[config.mk]
export PLATFORM = asap7
export DESIGN_NAME = arq_sched
export DESIGN_NICKNAME = d
export VERILOG_FILES = /design/src/rtl/arq_sched.sv
export SDC_FILE = /design/constraint.sdc
export NUM_CORES = 1
export LEC_CHECK = 0
export ABC_AREA = 0
export BUFFER_PORTS_ARGS = -buffer_cell BUFx2_ASAP7_75t_R
export CELL_PAD_IN_SITES_DETAIL_PLACEMENT = 0
export CELL_PAD_IN_SITES_GLOBAL_PLACEMENT = 1
export CORE_ASPECT_RATIO = 2
export CORE_MARGIN = 0.75
export CORE_UTILIZATION = 41
export CORNER = TC
export DETAILED_ROUTE_END_ITERATION = 12
export GPL_TIMING_DRIVEN = 0
export HOLD_SLACK_MARGIN = 6.0
export PLACE_DENSITY_LB_ADDON = 0.1
export SYNTH_ARGS = -nofsm -noshare
export SYNTH_HDL_FRONTEND = slang
export SYNTH_SLANG_ARGS = --single-unit
[constraint.sdc]
# times in ps, capacitances in fF
create_clock -name i_clk -period 380 [get_ports i_clk]
set_input_delay 0 -clock i_clk [delete_from_list [all_inputs] [get_ports i_clk]]
set_output_delay 0 -clock i_clk [all_outputs]
set_load 1 [all_outputs]
[src/rtl/arq_sched.sv]
// rtl/arq_sched.sv - ARQ replay scheduler: send / wait-for-ACK / replay / fail sequencing.
// Statistics counters are built only when ARQ_SCHED_STATS_EN is defined.
module arq_sched #(
  parameter int unsigned TIMEOUT_TICKS = 4096,
  parameter int unsigned MAX_RETRY     = 3
) (
  input  logic        i_clk,
  input  logic        i_rst,
  input  logic        i_tick,
  input  logic        i_frame_start,
  input  logic        i_frame_done,
  input  logic        i_ack_valid,
  input  logic        i_ack_good,
  input  logic        i_arq_en,
  input  logic        i_retrans_en,
  output logic        o_read_line_fifo,
  output logic        o_retrans_req,
  output logic        o_send_complete,
  output logic        o_retrans_wait,
  output logic        o_fail,
  output logic [2:0]  o_state,
  output logic [3:0]  o_retry_cnt,
  output logic [15:0] o_nak_cnt,
  output logic [15:0] o_timeout_cnt
);

  typedef enum logic [2:0] {
    S_IDLE     = 3'd0,
    S_SEND     = 3'd1,
    S_WAIT_ACK = 3'd2,
    S_HOLD     = 3'd3,
    S_REPLAY   = 3'd4,
    S_DONE     = 3'd5,
    S_FAIL     = 3'd6
  } state_t;

  localparam logic [15:0] TO_LAST = 16'(TIMEOUT_TICKS - 1);
  localparam logic [3:0]  MAX_R   = 4'(MAX_RETRY);

  state_t      state_q, state_d;
  logic [15:0] timer_q, timer_d;
  logic [3:0]  retry_q, retry_d;
  logic        fail_q, fail_d;
  logic        read_q, rreq_q, sc_q, wait_q;
  logic        ack_ev, nak_ev, to_ev;

  always_comb begin
    state_d = state_q;
    timer_d = timer_q;
    retry_d = retry_q;
    fail_d  = fail_q;
    ack_ev  = i_ack_valid & i_ack_good;
    nak_ev  = i_ack_valid & ~i_ack_good;
    // Timeout fires on the tick that would bring the timer to TIMEOUT_TICKS.
    to_ev   = (state_q == S_WAIT_ACK) && i_tick && (timer_q == TO_LAST);
    case (state_q)
      S_IDLE: if (i_frame_start) begin
        state_d = S_SEND;
        retry_d = 4'd0;
        fail_d  = 1'b0;
      end
      S_SEND: if (i_frame_done) begin
        if (i_arq_en) begin
          state_d = S_WAIT_ACK;
          timer_d = 16'd0;
        end else begin
          state_d = S_DONE;
        end
      end
      S_WAIT_ACK: begin
        if (i_tick) timer_d = timer_q + 16'd1;
        if (!i_arq_en || ack_ev)     state_d = S_DONE;
        else if (nak_ev || to_ev) begin
          if (retry_q == MAX_R)      state_d = S_FAIL;
          else if (i_retrans_en)     state_d = S_REPLAY;
          else                       state_d = S_HOLD;
        end
      end
      S_HOLD: begin
        if (!i_arq_en)         state_d = S_DONE;
        else if (i_retrans_en) state_d = S_REPLAY;
      end
      S_REPLAY: if (i_frame_done) begin
        state_d = S_WAIT_ACK;
        timer_d = 16'd0;
      end
      S_DONE:  state_d = S_IDLE;
      S_FAIL:  state_d = S_IDLE;
      default: state_d = S_IDLE;
    endcase
    if (state_d == S_REPLAY && state_q != S_REPLAY) retry_d = retry_q + 4'd1;
    if (state_d == S_FAIL) fail_d = 1'b1;
  end

  // Outputs are registered from the next state so they line up with o_state.
  always_ff @(posedge i_clk) begin
    if (i_rst) begin
      state_q <= S_IDLE;
      timer_q <= 16'd0;
      retry_q <= 4'd0;
      fail_q  <= 1'b0;
      read_q  <= 1'b0;
      rreq_q  <= 1'b0;
      sc_q    <= 1'b0;
      wait_q  <= 1'b0;
    end else begin
      state_q <= state_d;
      timer_q <= timer_d;
      retry_q <= retry_d;
      fail_q  <= fail_d;
      read_q  <= (state_d == S_REPLAY);
      rreq_q  <= (state_d == S_REPLAY) && (state_q != S_REPLAY);
      sc_q    <= (state_d == S_DONE) || (state_d == S_FAIL);
      wait_q  <= (state_d == S_HOLD);
    end
  end

`ifdef ARQ_SCHED_STATS_EN
  logic [15:0] nak_cnt_q, to_cnt_q;
  logic        nak_acc, to_acc;

  assign nak_acc = (state_q == S_WAIT_ACK) && i_arq_en && nak_ev;
  assign to_acc  = to_ev && i_arq_en && !ack_ev;

  always_ff @(posedge i_clk) begin
    if (i_rst) begin
      nak_cnt_q <= 16'd0;
      to_cnt_q  <= 16'd0;
    end else begin
      if (nak_acc && nak_cnt_q != 16'hFFFF) nak_cnt_q <= nak_cnt_q + 16'd1;
      if (to_acc && to_cnt_q != 16'hFFFF)   to_cnt_q  <= to_cnt_q + 16'd1;
    end
  end

  assign o_nak_cnt     = nak_cnt_q;
  assign o_timeout_cnt = to_cnt_q;
`else
  assign o_nak_cnt     = 16'd0;
  assign o_timeout_cnt = 16'd0;
`endif

  assign o_state          = state_q;
  assign o_retry_cnt      = retry_q;
  assign o_fail           = fail_q;
  assign o_read_line_fifo = read_q;
  assign o_retrans_req    = rreq_q;
  assign o_send_complete  = sc_q;
  assign o_retrans_wait   = wait_q;

endmodule

==> flow_metrics.env, run 1 <==
export IMPL_dieArea_sq_um=93.5
export IMPL_place_congestion=0.489
export IMPL_hold_viol=0
export IMPL_hpwl_um=363
export IMPL_drtIter0Drc=19
export IMPL_die_h_um=12.9
export IMPL_vias_per_cell=5.19
export IMPL_antenna_cells=0
export IMPL_end_kind="register"
export IMPL_total_power_mw=0.174
export IMPL_clock_sinks=28
export IMPL_grt_max_degree=16
export IMPL_synthCells=229
export IMPL_grt_pass1_wl_um=768
export IMPL_grt_overflow=0
export IMPL_cp_max_fo=8
export IMPL_core_area_sq_um=64.3
export IMPL_num_vias=1953
export IMPL_netlist_area_leader_share_pct=30.4
export IMPL_wl_per_cell_um=1.21
export IMPL_synthesis_area_sq_um=26.9
export IMPL_cts_max_level=1
export IMPL_p_per_area_nw_per_um2=5230
export IMPL_drv_slew=0
export IMPL_finalSetupViolations=0
export IMPL_numCtsBuffers=3
export IMPL_synth_area_per_cell_sq_um=0.117
export IMPL_drt_wl_total_um=456
export IMPL_r2r_start="timer_q[9]"
export IMPL_placedInstanceArea_sq_um=32.1
export IMPL_synth_top_area_cell="DFFHQNx1"
export IMPL_ys_seq_area_share_pct=30.4
export IMPL_dr_pass1_iters=2
export IMPL_area_growth_pct=23.5
export IMPL_ff2ff_path_depth=8
export IMPL_pin_count=53
export IMPL_synth_area_leaders="DFFHQNx1 30%, BUFx2 10%, AND2x2 6.8%"
export IMPL_slew_headroom_pct=78.4
export IMPL_drtAntennaViolNets=0
export IMPL_status="finished, final reports clean"
export IMPL_hold_depth=5
export IMPL_p_leak_nw=30.6
export IMPL_crit_path_start_kind="register"
export IMPL_cts_path_max_buffers=2
export IMPL_hold_start="i_frame_start"
export IMPL_fin_skew_ps=3.15
export IMPL_whs_ps=7.19
export IMPL_drive_gt1_share_pct=44.2
export IMPL_nNetsFinal=302
export IMPL_drc=0
export IMPL_layout_min_cycle_time_ps=371
export IMPL_hp_class="in2reg"
export IMPL_die_w_um=7.22
export IMPL_cts_tree="done"
export IMPL_initial_core_util_pct=41.8
export IMPL_ir_worst_vdd_uv=3340
export IMPL_grt_pass1_vias=1815
export IMPL_grt_usage_pct=6.31
export IMPL_clkSlewWorstSetupHoldPaths_ps=28
export IMPL_startpoint="timer_q[9]"
export IMPL_cp_required_ps=435
export IMPL_final_util_pct=51.6
export IMPL_cts_resized=0
export IMPL_synth_seq_cells=28
export IMPL_synth_cell_types=29
export IMPL_layout_commonest_cell="BUFx2"
export IMPL_rsz0062_at_grt="false"
export IMPL_post_route_period_util_pct=97.6
export IMPL_root_buffer="BUFx4"
export IMPL_row_count=42
export IMPL_fin_area_sq_um=33.2
export IMPL_cap_viol_max_count=0
export IMPL_numPortBuffers=19
export IMPL_max_freq_mhz=2700
export IMPL_yosys_warnings=1
export IMPL_clk_latency_ps=56
export IMPL_cp_data_arrival_time_ps=426
export IMPL_final_cell_mix="62 x BUFx2, 32 x TIELOx1, 28 x DFFHQNx1"
export IMPL_crit_type="reg2reg"
export IMPL_tightest_slew_ps=69.0
==> synthesized netlist by cell type, drive strengths merged <==
master and number:
INV 29, NOR3 4, OR3 11, OAI21 1
OR5 2, NOR2 11, AND5 4, AND2 21
AOI211 8, AO21 2, DFFHQN 28, AND3 10
OR2 5, AO31 1, BUF 38, AO211 1
AOI21 6, OA21 11, OA211 8, AND4 3
TIELO 1, OA33 1, XOR2 1, NAND2 8
XNOR2 7, OR4 7
==> flip-flops by register name (all words and copies together) (netlist names) <==
register,cells
o_fail,1
o_retrans_wait,1
o_retry_cnt,4
o_read_line_fifo,1
o_send_complete,1
o_state,3
timer_q,16
o_retrans_req,1
==> routing by layer <==
| layer | up-vias | GRT usage [%] | routed length, um |
|---|---|---|---|
| M2 | 994 | 13.7 | 183 |
| M5 | 0 | 3.33 | 32 |
| M4 | 40 | 1.65 | 24 |
| M3 | 84 | 12.2 | 215 |
| M1 | 835 | - | - |
| M6 | 0 | 0 | 0 |
| M7 | - | 0 | 0 |
==> what timing repair did <==
action,CTS,global route
setup endpoints to repair,3,4
pin swaps,1,0
gates cloned,0,0
hold endpoints to repair,17,0
hold buffers,6,0
setup buffers,2,1
==> logic make-up (layout without fill, tap and decap cells) <==
kind of cell,after synthesis,after routing,synth area share (%)
AND/OR/NAND/NOR,86,86,30.3
buffers and inverters,67,99,15.5
AO/OA/AOI/OAI,39,39,18.8
flip-flops,28,28,30.4
XOR/XNOR,8,8,4.77
other,1,32,0.163
==> worst max-delay path, cell delays in order (launching register included) <==
cell and delay [ps]:
DFFHQNx1 68, OR3x1 36, OR4x1 45, OR5x1 57
AO31x2 27, OA211x2 38, BUFx2 30, OA211x2 43
OA21x2 24
==> final timing paths <==
kind	endpoint	slack, ps
worst max-delay path	o_retry_cnt[3]	9
worst min-delay path	o_state[0]	7
worst max register to register	o_retry_cnt[3]	9
worst min register to register	timer_q[7]	59
==> through the flow <==
stage / cells / setup WS [ps] / setup TNS [ps]
finish: 376 / 9.21 / 0
global route: 376 / 0.927 / 0
CTS: 375 / 2.45 / 0
detailed placement: 363 / -3.24 / -9.23
global placement: 363 / -2.11 / -4.77
floorplan: 260 / 20.4 / 0
==> power breakdown <==
group          leakage (nW)  switching, mW  total, mW  internal (mW)
Sequential             6.14        0.00147     0.0900         0.0886
Combinational          23.9         0.0205     0.0384         0.0178
Clock                 0.495         0.0259     0.0451         0.0193
Total                  30.6         0.0479      0.174          0.126
==> layout make-up <==
cell class / count / area [sq um]
clock buffer: 4 / 0.423
buffer: 38 / 2.84
tie: 32 / 1.40
timing repair buffer: 28 / 2.08
fill: 385 / 31.1
multi-input combinational: 133 / 14.5
tap: 84 / 2.45
sequential: 28 / 8.16
inverter: 29 / 1.33
Power figures use the tool's default switching activity.
==> run 2, diff against run 1 <==
Settings changed: CORE_MARGIN 0.75 to 1.5.
==> run 2 against run 1 <==
  * Register-to-register slack about the same
  * Maximum frequency increased by 0.33%
  * Cell count fell by 0.53%
  * Hold slack gained 0.85 ps
  * Flip-flop and latch count stayed put
  * First-iteration DRC count up 89%
  * Combinational power hardly changed
  * Count of clock-buffer cells in the layout decreased by 1
  * Design area down 0.22%
  * Die area rose by 35%
  * Clock power shrank 11%
==> flow_metrics.env, run 2 (synthesized netlist as in run 1, its figures left out) <==
export IMPL_drt_wl_total_um=542
export IMPL_tns_ps=0
export IMPL_antenna_cells=0
export IMPL_drv_slew=0
export IMPL_finalSetupViolations=0
export IMPL_clock_sinks=28
export IMPL_status="finished, final reports clean"
export IMPL_core_area_sq_um=62.8
export IMPL_route_m4_wl_um=22
export IMPL_pre_cts_slack_ps=-8.88
export IMPL_layout_min_cycle_time_ps=370
export IMPL_cp_required_ps=435
export IMPL_numCtsBuffers=3
export IMPL_ir_worst_vdd_uv=3550
export IMPL_grt_pass1_vias=1929
export IMPL_cp_max_fo=8
export IMPL_die_h_um=14.4
export IMPL_hold_depth=5
export IMPL_row_count=41
export IMPL_crit_path_start_kind="register"
export IMPL_die_w_um=8.72
export IMPL_cp_data_arrival_time_ps=424
export IMPL_cts_max_level=1
export IMPL_dr_pass1_iters=3
export IMPL_drtIter0Drc=36
export IMPL_clk_latency_ps=55
export IMPL_area_growth_pct=23.2
export IMPL_rsz0062_at_grt="false"
export IMPL_post_route_period_util_pct=97.3
export IMPL_nNetsFinal=303
export IMPL_pin_count=53
export IMPL_numPortBuffers=19
export IMPL_largest_reg_flops=16
export IMPL_multi_input_area_sq_um=14.5
export IMPL_clkSlewWorstSetupHoldPaths_ps=28
export IMPL_fin_skew_ps=2.97
export IMPL_ff2ff_path_depth=8
export IMPL_wl_per_cell_um=1.45
export IMPL_p_per_area_nw_per_um2=5100
export IMPL_root_buffer="BUFx4"
export IMPL_seq_area_sq_um=8.18
export IMPL_crit_type="reg2reg"
export IMPL_m2_length_um=163
export IMPL_num_vias=1945
export IMPL_end_kind="register"
export IMPL_fillers=409
export IMPL_dieArea_sq_um=126
export IMPL_slew_headroom_pct=78.3
export IMPL_layout_commonest_cell="BUFx2"
export IMPL_dpl_cell_count=361
export IMPL_hp_class="in2reg"
export IMPL_top_register="timer_q"
export IMPL_initial_core_util_pct=42.8
export IMPL_drtAntennaViolNets=0
export IMPL_place_congestion=0.507
export IMPL_p_leak_nw=30.7
export IMPL_vias_per_cell=5.20
export IMPL_hpwl_um=455
export IMPL_hold_viol=0
export IMPL_tightest_slew_ps=69.3
export IMPL_drive_gt1_share_pct=44.5
export IMPL_max_freq_mhz=2710
export IMPL_finalNonFillerCells=374
export IMPL_cts_path_max_buffers=2
export IMPL_dr_wl_m3_um=319
export IMPL_cts_tree="done"
export IMPL_final_util_pct=52.8
export IMPL_cap_viol_max_count=0
export IMPL_drc=0
export IMPL_final_cell_mix="62 x BUFx2, 32 x TIELOx1, 27 x INVx1, 27 x DFFHQNx1, 21 x AND2x2"
export IMPL_layout_setup_ws_ps=10.4
export IMPL_grt_usage_pct=5.28
export IMPL_grt_pass1_wl_um=878
export IMPL_grt_max_degree=15
export IMPL_grt_overflow=0
run 2: final timing paths:
| kind | start | end | slack (ps) |
|---|---|---|---|
| worst max register to register | timer_q[4] | o_retry_cnt[1] | 10 |
| worst max-delay path | timer_q[4] | o_retry_cnt[1] | 10 |
| worst min register to register | timer_q[7] | timer_q[7] | 58 |
| worst min-delay path | i_frame_start | o_state[0] | 8 |
run 2: cell type report:
class	instances	area share, %
Inverter	29	4.01
Tie cell	32	4.23
Clock buffer	3	0.925
Multi-Input combinational cell	133	43.8
Buffer	38	8.59
Sequential cell	28	24.7
Tap cell	82	7.22
Timing Repair Buffer	29	6.56
run 2: worst max-delay path: stages (launching register included):
cell      delay [ps]
DFFHQNx1          69
OR4x1             47
OR2x2             31
OR5x1             57
AO31x2            27
OA211x2           38
BUFx2             30
OA211x2           43
OA21x2            24
run 2: through the flow:
| step | total power [mW] | area [sq um] | hold slack (ps) |
|---|---|---|---|
| 2_1_floorplan | 0.124 | 28.2 | 21.6 |
| 3_3_place_gp | 0.131 | 32.0 | 24.5 |
| 3_5_place_dp | 0.131 | 32.0 | 24.9 |
| 4_1_cts | 0.170 | 32.9 | 9.83 |
| 5_1_grt | 0.175 | 33.1 | 11.2 |
| 6_report | 0.169 | 33.1 | 8.05 |
run 2: what timing repair did:
| action | in CTS | in global routing |
|---|---|---|
| setup buffers | 2 | 2 |
| hold endpoints to repair | 13 | 0 |
| endpoints found under the setup margin | 3 | 3 |
| hold buffers | 6 | 0 |
| gates cloned | 0 | 0 |
| gates resized for setup | 0 | 1 |
| pin swaps | 1 | 1 |
run 2: power by group:
part	internal (mW)	switching (mW)	total (mW)
logic	0.0175	0.0209	0.0384
clock network	0.0146	0.0257	0.0403
registers	0.0887	0.00149	0.0902
run 2: layer usage:
metal  track usage (%)  share of wire (%)
M2                8.16                 30
M3                13.1                 59
M4                1.18                4.1
M5                2.61                6.6
M6                   0                  0
M7                   0                  0
==> run 3, diff against run 2 <==
Settings changed: ABC_AREA 0 to 1.
==> run 3 against run 2 <==
  * Non-clock buffer count down 9
  * Combinational power grew 10%
  * Sequential share of layout area rose by 0.22 points
  * Global-route usage decreased by 0.67 points
  * Critical endpoint is now o_retry_cnt[3]
  * Largest power group unchanged
  * Highest routed layer unchanged
==> flow_metrics.env, run 3 <==
export IMPL_hp_class="in2reg"
export IMPL_tns_ps=0
export IMPL_end_kind="register"
export IMPL_dr_pass1_iters=2
export IMPL_synthMostInstantiatedCell="INVx1"
export IMPL_cts_path_max_buffers=2
export IMPL_top_usage_layer="M3"
export IMPL_grt_usage_pct=4.60
export IMPL_hpwl_um=417
export IMPL_numCtsBuffers=3
export IMPL_p_clk_share_pct=24.1
export IMPL_clock_sinks=28
export IMPL_grt_use_m3_pct=10.9
export IMPL_final_util_pct=52.2
export IMPL_crit_path_start_kind="register"
export IMPL_largest_reg_flops=16
export IMPL_grtUsagem4_pct=1.54
export IMPL_netlist_area_leader_share_pct=30.4
export IMPL_p_leak_nw=29.0
export IMPL_nNetsFinal=301
export IMPL_layout_commonest_cell="BUFx2"
export IMPL_dpl_cell_count=364
export IMPL_synth_top_area_cell="DFFHQNx1"
export IMPL_layout_setup_ws_ps=24.8
export IMPL_ys_seq_area_share_pct=30.4
export IMPL_status="finished, final reports clean"
export IMPL_cp_required_ps=430
export IMPL_num_vias=1778
export IMPL_rsz0062_at_grt="false"
export IMPL_vias_per_cell=4.77
export IMPL_drive_gt1_share_pct=35.4
export IMPL_synth_cell_types=34
export IMPL_grt_pass1_wl_um=775
export IMPL_cp_max_fo=7
export IMPL_crit_type="reg2reg"
export IMPL_synth_common_cells="35 x INVx1, 33 x BUFx2, 28 x DFFHQNx1"
export IMPL_synthesis_area_sq_um=26.9
export IMPL_cts_resized=0
export IMPL_p_sw_mw=0.0543
export IMPL_whs_ps=6.38
export IMPL_dieArea_sq_um=126
export IMPL_finalSetupViolations=0
export IMPL_grt_overflow=0
export IMPL_synth_seq_cells=28
export IMPL_cap_viol_max_count=0
export IMPL_wl_per_cell_um=1.28
export IMPL_area_growth_pct=21.9
export IMPL_hold_viol=0
export IMPL_pre_cts_slack_ps=34.5
export IMPL_final_cell_mix="57 x BUFx2, 35 x INVx1, 32 x TIELOx1"
export IMPL_finalNonFillerCells=373
export IMPL_cts_tree="done"
export IMPL_slew_headroom_pct=75.5
export IMPL_fin_area_sq_um=32.8
export IMPL_p_per_area_nw_per_um2=5400
export IMPL_swShare_pct=30.7
export IMPL_grt_pass1_vias=1798
export IMPL_tightest_slew_ps=78.5
export IMPL_drc=0
export IMPL_cp_data_arrival_time_ps=405
export IMPL_cts_max_level=1
export IMPL_row_count=41
export IMPL_root_buffer="BUFx4"
export IMPL_fin_skew_ps=5.49
export IMPL_synth_area_per_cell_sq_um=0.116
export IMPL_initial_core_util_pct=42.8
export IMPL_p_int_mw=0.122
export IMPL_die_w_um=8.73
export IMPL_p_seq_share_pct=51.9
export IMPL_placedInstanceArea_sq_um=32.0
export IMPL_die_h_um=14.5
export IMPL_drtIter0Drc=21
export IMPL_pin_count=53
export IMPL_place_congestion=0.515
export IMPL_drv_slew=0
export IMPL_max_freq_mhz=2820
export IMPL_yosys_warnings=1
export IMPL_layout_min_cycle_time_ps=355
export IMPL_antenna_cells=0
export IMPL_clkSlewWorstSetupHoldPaths_ps=33
export IMPL_synthCells=232
export IMPL_synth_ff_type="DFFHQNx1"
export IMPL_ir_worst_vdd_uv=3210
export IMPL_drt_wl_total_um=479
export IMPL_core_area_sq_um=62.8
export IMPL_power_frac_comb_pct=24.0
export IMPL_grt_max_degree=17
export IMPL_top_register="timer_q"
export IMPL_m2_usage_pct=7.56
export IMPL_drtAntennaViolNets=0
export IMPL_ys_async_sr_fraction_pct=0
export IMPL_clk_latency_ps=57
export IMPL_total_power_mw=0.177
export IMPL_numPortBuffers=19
export IMPL_synth_area_leaders="DFFHQNx1 30%, BUFx2 8.9%, NAND2x1 6.2%"
export IMPL_post_route_period_util_pct=93.5
run 3: worst paths after layout:
kind                                  start             end  slack (ps)  cells past startpoint
worst max-delay path             o_state[2]  o_retry_cnt[3]          25                     11
worst min-delay path                  i_rst  o_retry_cnt[1]           6                      5
worst max register to register   o_state[2]  o_retry_cnt[3]          25                     11
worst min register to register  timer_q[11]     timer_q[11]          61                      1
run 3: kinds of logic after synthesis:
logic type,after synthesis,share of synthesized area [%]
DFF,28,30.4
buffers and inverters,74,17.0
and+or+nand+nor,88,34.4
other,1,0.163
AOI/OAI and AO/OA,38,16.3
xor gates and xnor gates,3,1.79
run 3: worst max-delay path, cell delays in order, from the launching register on:
cell,delay [ps]
DFFHQNx1,85
NAND3x2,52
NOR2x2,21
NAND2x1,18
OAI21x1,19
AOI21x1,18
OAI21x1,23
NOR3x1,28
AND2x2,36
NAND2x1,14
AOI21x1,12
BUFx2,19
run 3: power by group through the flow:
stage | clock network [mW] | registers (mW) | logic (mW)
global route | 0.0458 | 0.0919 | 0.0450
global placement | 0 | 0.0957 | 0.0416
CTS | 0.0440 | 0.0918 | 0.0425
detailed placement | 0 | 0.0958 | 0.0417
finish | 0.0426 | 0.0918 | 0.0423
floorplan | 0 | 0.0955 | 0.0348
run 3: layer usage:
| metal | routed length (um) | vias to the layer above |
|---|---|---|
| M3 | 266 | 71 |
| M4 | 29 | 29 |
| M1 | - | 786 |
| M2 | 155 | 892 |
| M7 | 0 | - |
| M6 | 0 | 0 |
| M5 | 27 | 0 |
run 3: area by class of cell:
cell class / count / area [sq um]
repair buffers: 24 / 1.75
clock inverters: 1 / 0.0729
tie cells: 32 / 1.40
flip-flops and latches: 28 / 8.16
well taps: 82 / 2.39
clock buffers: 3 / 0.306
plain buffers: 34 / 2.67
multi-input cells: 129 / 14.1
fillers: 378 / 30.0
inverters: 40 / 1.90
run 3: repair_timing:
action                    CTS  global route
hold buffers                5             0
hold endpoints to repair   12             0
setup buffers               0             0
